<file path="config.mk">
export PLATFORM = ihp-sg13g2
export DESIGN_NAME = tm1638_multi_driver
export DESIGN_NICKNAME = d
export VERILOG_FILES = /design/src/rtl/tm1638_pkg.sv /design/src/rtl/tm1638_seg_decode.sv /design/src/rtl/tm1638_multi_driver.sv
export SDC_FILE = /design/constraint.sdc
export NUM_CORES = 1
export LEC_CHECK = 0
export ABC_AREA = 1
export BUFFER_PORTS_ARGS = -buffer_cell sg13g2_buf_2
export CAP_MARGIN = 15
export CELL_PAD_IN_SITES_DETAIL_PLACEMENT = 1
export CELL_PAD_IN_SITES_GLOBAL_PLACEMENT = 2
export CORE_ASPECT_RATIO = 0.75
export CORE_MARGIN = 24
export CORE_UTILIZATION = 36
export DETAILED_ROUTE_END_ITERATION = 16
export GPL_TIMING_DRIVEN = 0
export PLACE_DENSITY = 0.9
export SLEW_MARGIN = 30
export SYNTH_ARGS = -nofsm -noshare
export SYNTH_HDL_FRONTEND = slang
export SYNTH_SLANG_ARGS = --single-unit
export TNS_END_PERCENT = 20
</file>
<file path="constraint.sdc">
create_clock -name clk -period 1.75 [get_ports clk]
set_input_delay 0.35 -clock clk [delete_from_list [all_inputs] [get_ports clk]]
set_output_delay 0.35 -clock clk [all_outputs]
set_load 0.03 [all_outputs]
</file>
<file path="src/rtl/tm1638_pkg.sv">
// Shared constants, FSM state type and 7-segment lookup for the TM1638 display driver.
package tm1638_pkg;

    localparam logic [7:0] CMD_MODE = 8'h40;
    localparam logic [7:0] CMD_ADDR = 8'hC0;
    localparam logic [7:0] CMD_CTRL = 8'h80;

    // Byte stream: 0 = mode cmd, 1 = address cmd, 2..17 = display RAM, 18 = control cmd
    localparam logic [4:0] LAST_BYTE = 5'd18;
    localparam logic [4:0] NUM_BYTES = 5'd19;

    typedef enum logic [2:0] {
        IDLE,
        SETUP,
        SHIFT,
        GAP,
        DONE
    } state_t;

    // Segments a..g in bits 0..6
    localparam logic [6:0] SEG_LUT [16] = '{
        7'h3F, 7'h06, 7'h5B, 7'h4F, 7'h66, 7'h6D, 7'h7D, 7'h07,
        7'h7F, 7'h6F, 7'h77, 7'h7C, 7'h39, 7'h5E, 7'h79, 7'h71
    };

    // The strobe window closes after the mode cmd, after the last RAM byte, and after the control cmd
    function automatic logic is_window_end(input logic [4:0] idx);
        return (idx == 5'd0) || (idx == 5'd17) || (idx == LAST_BYTE);
    endfunction

endpackage

</file>
<file path="src/rtl/tm1638_seg_decode.sv">
// One digit: hex nibble plus decimal point to TM1638 segment byte; blank forces all segments off.
module tm1638_seg_decode
    import tm1638_pkg::*;
(
    input  logic [3:0] nibble,
    input  logic       dp,
    input  logic       blank,
    output logic [7:0] seg
);

    assign seg = blank ? 8'h00 : {dp, SEG_LUT[nibble]};

endmodule

</file>
<file path="src/rtl/tm1638_multi_driver.sv">
// TM1638 refresh engine: mode cmd, 16-byte display RAM burst, control cmd, bit-banged on clk1/dio/stb.
// Define TM1638_LED_EN to add the led port and drive the discrete LEDs at the odd RAM addresses.
module tm1638_multi_driver
    import tm1638_pkg::*;
#(
    parameter int NUM_DIGITS = 8,
    parameter int CLK_DIV    = 50,
    parameter int STB_GAP    = 4
) (
    input  logic                    clk,
    input  logic                    rst,
    input  logic                    start,
    input  logic [NUM_DIGITS*4-1:0] hex,
    input  logic [NUM_DIGITS-1:0]   dp,
    input  logic [NUM_DIGITS-1:0]   blank,
    input  logic [2:0]              bright,
    input  logic                    disp_on,
`ifdef TM1638_LED_EN
    input  logic [7:0]              led,
`endif
    output logic                    busy,
    output logic                    done,
    output logic                    clk1,
    output logic                    dio,
    output logic                    stb
);

    localparam int CNT_MAX = (CLK_DIV > STB_GAP) ? CLK_DIV : STB_GAP;
    localparam int CW      = $clog2(CNT_MAX + 1);
    localparam logic [CW-1:0] DIV_LAST = CW'(CLK_DIV - 1);
    localparam logic [CW-1:0] GAP_LAST = CW'(STB_GAP - 1);

    state_t          state, state_n;
    logic [CW-1:0]   cnt, cnt_n;
    logic            phase, phase_n;
    logic [2:0]      bit_idx, bit_n;
    logic [4:0]      byte_idx, byte_n;
    logic            load;

    logic [NUM_DIGITS*4-1:0] hex_q;
    logic [NUM_DIGITS-1:0]   dp_q;
    logic [NUM_DIGITS-1:0]   blank_q;
    logic [2:0]              bright_q;
    logic                    on_q;
`ifdef TM1638_LED_EN
    logic [7:0]              led_q;
`endif

    logic [7:0] seg_byte [8];
    logic [3:0] addr;
    logic [7:0] cur_byte;

    for (genvar g = 0; g < 8; g++) begin : g_digit
        if (g < NUM_DIGITS) begin : g_used
            tm1638_seg_decode u_dec (
                .nibble (hex_q[4*g +: 4]),
                .dp     (dp_q[g]),
                .blank  (blank_q[g]),
                .seg    (seg_byte[g])
            );
        end else begin : g_unused
            assign seg_byte[g] = 8'h00;
        end
    end

    // byte_idx 2..17 maps to RAM address 0..15; 4-bit wrap makes 16,17 -> 14,15
    assign addr = byte_idx[3:0] - 4'd2;

    always_comb begin
        cur_byte = 8'h00;
        if (byte_idx == 5'd0)
            cur_byte = CMD_MODE;
        else if (byte_idx == 5'd1)
            cur_byte = CMD_ADDR;
        else if (byte_idx == LAST_BYTE)
            cur_byte = CMD_CTRL | {4'b0000, on_q, bright_q};
        else if (!addr[0])
            cur_byte = seg_byte[addr[3:1]];
`ifdef TM1638_LED_EN
        else
            cur_byte = {7'b0000000, led_q[addr[3:1]]};
`endif
    end

    always_comb begin
        state_n = state;
        cnt_n   = cnt;
        phase_n = phase;
        bit_n   = bit_idx;
        byte_n  = byte_idx;
        load    = 1'b0;
        case (state)
            IDLE: begin
                if (start) begin
                    state_n = SETUP;
                    load    = 1'b1;
                    cnt_n   = '0;
                    byte_n  = 5'd0;
                end
            end
            SETUP: begin
                if (cnt == DIV_LAST) begin
                    state_n = SHIFT;
                    cnt_n   = '0;
                    phase_n = 1'b0;
                    bit_n   = 3'd0;
                end else begin
                    cnt_n = cnt + CW'(1);
                end
            end
            SHIFT: begin
                if (cnt == DIV_LAST) begin
                    cnt_n   = '0;
                    phase_n = ~phase;
                    // Advance the bit only once its high phase has completed
                    if (phase) begin
                        bit_n = bit_idx + 3'd1;
                        if (bit_idx == 3'd7) begin
                            byte_n = byte_idx + 5'd1;
                            if (is_window_end(byte_idx))
                                state_n = GAP;
                        end
                    end
                end else begin
                    cnt_n = cnt + CW'(1);
                end
            end
            GAP: begin
                if (cnt == GAP_LAST) begin
                    cnt_n   = '0;
                    state_n = (byte_idx == NUM_BYTES) ? DONE : SETUP;
                end else begin
                    cnt_n = cnt + CW'(1);
                end
            end
            DONE: state_n = IDLE;
            default: state_n = IDLE;
        endcase
    end

    always_ff @(posedge clk) begin
        if (rst) begin
            state    <= IDLE;
            cnt      <= '0;
            phase    <= 1'b0;
            bit_idx  <= 3'd0;
            byte_idx <= 5'd0;
            hex_q    <= '0;
            dp_q     <= '0;
            blank_q  <= '0;
            bright_q <= 3'd0;
            on_q     <= 1'b0;
`ifdef TM1638_LED_EN
            led_q    <= 8'h00;
`endif
        end else begin
            state    <= state_n;
            cnt      <= cnt_n;
            phase    <= phase_n;
            bit_idx  <= bit_n;
            byte_idx <= byte_n;
            if (load) begin
                hex_q    <= hex;
                dp_q     <= dp;
                blank_q  <= blank;
                bright_q <= bright;
                on_q     <= disp_on;
`ifdef TM1638_LED_EN
                led_q    <= led;
`endif
            end
        end
    end

    assign busy = (state == SETUP) || (state == SHIFT) || (state == GAP);
    assign done = (state == DONE);
    assign stb  = !((state == SETUP) || (state == SHIFT));
    assign clk1 = (state == SHIFT) ? phase : 1'b1;
    assign dio  = (state == SHIFT) ? cur_byte[bit_idx] : 1'b1;

endmodule
</file>
==> run summary <==
Status -> complete, but fails checks
Failing checks -> max-fanout violations, negative setup slack
Max Fclk -> 0.489 GHz
Die ar. -> 44900 um^2
Vias per cell -> 5.60
Max Cap Viol -> 0
CTS tree -> done
Routed WL -> 25600 um
Top post-synthesis cells by area -> dfrbpq_1 (36%), nand2_1 (14%), a21oi_1 (10%)
Post-synthesis cell type count -> 33
Multiplexer share of the synthesized area -> 0%
Vias post-DR -> 5660
Relative slew slack -> 86.3%
Clk slew on worst S/H paths -> 0.03 ns
Area growth syn-to-layout -> 24.7%
Combinational share of power -> 34.1%
Max VDD drop -> 0.0213 V
Final setup violation count -> 1
Final Non-Filler Cells -> 1010
Gr usage total -> 7.71%
Cell-internal power -> 0.00488 W
CTS buffer count -> 17
FP Rows -> 36
Simple-Gate Fraction of Synth Area -> 32.0%
Io pins -> 60
Seq cells post-synth -> 70
Switching fraction of total power -> 32.8%
Final Hold Viols -> 0
Worst-margin pin slew -> 0.343 ns
Final Max Slew Viols -> 0
Port bufs -> 58
Clk Latency, worst-skew pair -> 0.30 ns
Synth area leader -> dfrbpq_1
Sw power -> 0.00238 W
Crit Path Class -> reg -> out
Placer congestion estimate -> 0.491
Fin nets -> 1057
Global route overflow -> 0
Sequential fraction of design power -> 38.3%
PnR worst setup slack -> -0.296 ns
Vias in the first global route -> 6333
First-pass GRT wire length -> 40200 um
Sequential-to-total area share from yosys stat -> 35.6%
XOR/XNOR Fraction of Synth Area -> 0.452%
Yosys Warn Count -> 1
Setup crit end kind -> primary output
Root Driver -> buf_8
Inst Count DP -> 976
Leak -> 805 nW
Synth top area share -> 35.6%
Pwr Density -> 604 nW/um^2
Share of cells above drive strength 1 -> 18.7%
Clock share of power -> 27.6%
Die span in y -> 190 um
Setup TNS -> -0.296 ns
Largest net degree at the start of global routing -> 17
HP Class -> in -> reg
Cell Area, Synth -> 9630 um^2
Fin crit share -> 117%
Routed WL per cell -> 25.3 um
Synth Instances -> 822
Dpl hpwl -> 20400 um
Critical path launch point type -> flip-flop
Post-route DRC -> 0
Die width -> 237 um
DR pass1 iterations -> 4
Starting Density -> 37.5%
Post-synthesis compound-gate area fraction -> 21.7%
Final worst path period need -> 2.05 ns
Largest family of logic cells by synthesized area -> simple AND/OR/NAND/NOR gates
CTS Buffer Depth -> 2
CP max FO -> 8
Iter 0 DRT Violations -> 239
Mean area per synthesized cell -> 11.7 um^2
Clock sink count -> 70
Core ar. -> 25700 um^2
Post-DRT Antenna Nets -> 0
ANT cells -> 0
H-tree Lvls -> 4
Final Skew -> 0.00292 ns
Max-fanout violation count -> 1
Initial antenna violation count -> 0
RSZ-0062 raised after global routing -> true
Tapcells -> 0
CP arrival -> 1.70 ns
Most used DFF post-synth -> dfrbpq_1
Required time of the critical path -> 1.40 ns
power groups by stage:
stage | combinational, W | clock, W | sequential (W)
after global placement | 0.00230 | 0 | 0.00275
final | 0.00247 | 0.00201 | 0.00278
after detailed placement | 0.00241 | 0 | 0.00276
after floorplan | 0.00170 | 0 | 0.00272
after CTS | 0.00248 | 0.00205 | 0.00275
after global routing | 0.00280 | 0.00212 | 0.00281
timing repair:
item / 4_1_cts / 5_1_grt
pin swaps: 14 / 17
setup endpoints to repair: 24 / 5
cloned: 0 / 0
setup buffers: 10 / 4
hold buffers: 0 / 0
gates resized for setup: 44 / 31
cells in the final DEF, fill, tap and decap left out:
master | Yosys | final
nand2_1 | 181 | 171
a21oi_1 | 106 | 102
o21ai_1 | 102 | 102
inv_1 | 99 | 89
buf_2 | 12 | 76
tiehi | 1 | 70
dfrbpq_1 | 70 | 69
nand3_1 | 65 | 65
buf_1 | 34 | 51
nor2_1 | 44 | 37
nand2_2 | 19 | 29
inv_2 | 2 | 22
buf_16 | 1 | 18
nor2_2 | 10 | 17
nor3_1 | 13 | 13
nand2b_1 | 12 | 12
nor2b_1 | 12 | 10
a22oi_1 | 10 | 10
buf_4 | 1 | 6
buf_8 | 0 | 6
nor2b_2 | 3 | 5
a21oi_2 | 1 | 5
a221oi_1 | 4 | 4
xnor2_1 | 3 | 3
nor3_2 | 3 | 3
nand4_1 | 3 | 3
and2_1 | 3 | 3
a21o_1 | 2 | 2
inv_8 | 0 | 1
and3_1 | 1 | 1
nand3b_1 | 1 | 1
nor4_1 | 1 | 1
and4_1 | 1 | 1
or2_1 | 1 | 1
dfrbpq_2 | 0 | 1
final timing paths:
path	from	to	slack, ns	depth (start not counted)
setup / recovery	byte_idx[1]	dio	-0.30	13
hold / removal	bright[1]	bright_q[1]	0.22	3
setup reg to reg	state[2]	hex_q[28]	0.15	12
hold reg to reg	blank_q[4]	blank_q[4]	0.30	2
worst max-delay path, stage by stage, from the launching register on:
cell      delay [ns]
dfrbpq_2        0.20
buf_16          0.08
nor2_2          0.12
xnor2_1         0.16
buf_4           0.15
inv_8           0.04
buf_16          0.08
nor3_2          0.09
nand2b_1        0.10
nand3_1         0.07
nand2b_1        0.08
a21oi_2         0.07
nand2_2         0.07
buf_8           0.09
layer usage:
layer   wire, um  global-route usage [%]  up-vias
Metal5        12                       0        -
Metal4       333                       0        4
Metal3     12600                    14.1       52
Metal2     12600                    17.0     2565
Metal1         -                       -     3039
synth_stat cells, drive strengths merged, types with 2 or more instances:
library cell	instances
dfrbpq	70
a21oi	107
nand3	65
nand4	3
nor2b	15
nand2b	12
buf	48
nand2	200
nor3	16
a221oi	4
a21o	2
o21ai	102
a22oi	10
xnor2	3
inv	102
and2	3
nor2	54
cells by family (layout without fill, tap and decap cells):
family                 after synthesis  after routing
AO/OA/AOI/OAI                      225            225
XOR/XNOR                             3              3
buffers and inverters              150            269
flip-flops                          70             70
other                                1             70
AND/OR/NAND/NOR                    373            373
cell type report:
class	instances	area, um^2
Multi-Input combinational cell	601	5310
Buffer	41	347
Tie cell	70	508
Sequential cell	70	3430
Clock buffer	17	749
Inverter	102	608
Fill cell	1979	13700
Clock inverter	10	54.4
Timing Repair Buffer	99	1010
through the flow:
stage               setup slack (ns)  hold slack, ns  utilization (%)  total power, W  area [um^2]
floorplan                      0.177           0.269                -         0.00441        10100
finish                        -0.296           0.218             46.8         0.00726        12000
global route                  -0.416           0.196             46.8         0.00774        12000
detailed placement            -0.527           0.293             42.3         0.00516        10900
global placement              -0.160           0.282             41.5         0.00505        10700
CTS                           -0.291           0.194             46.3         0.00728        11900
sequential cells by signal, summed over array words and instances, names as in the netlist:
signal	flops
hex_q	32
blank_q	8
bit_idx	3
byte_idx	5
state	3
phase	1
bright_q	3
cnt	6
on_q	1
dp_q	8
(Power assumes the default switching activity.)
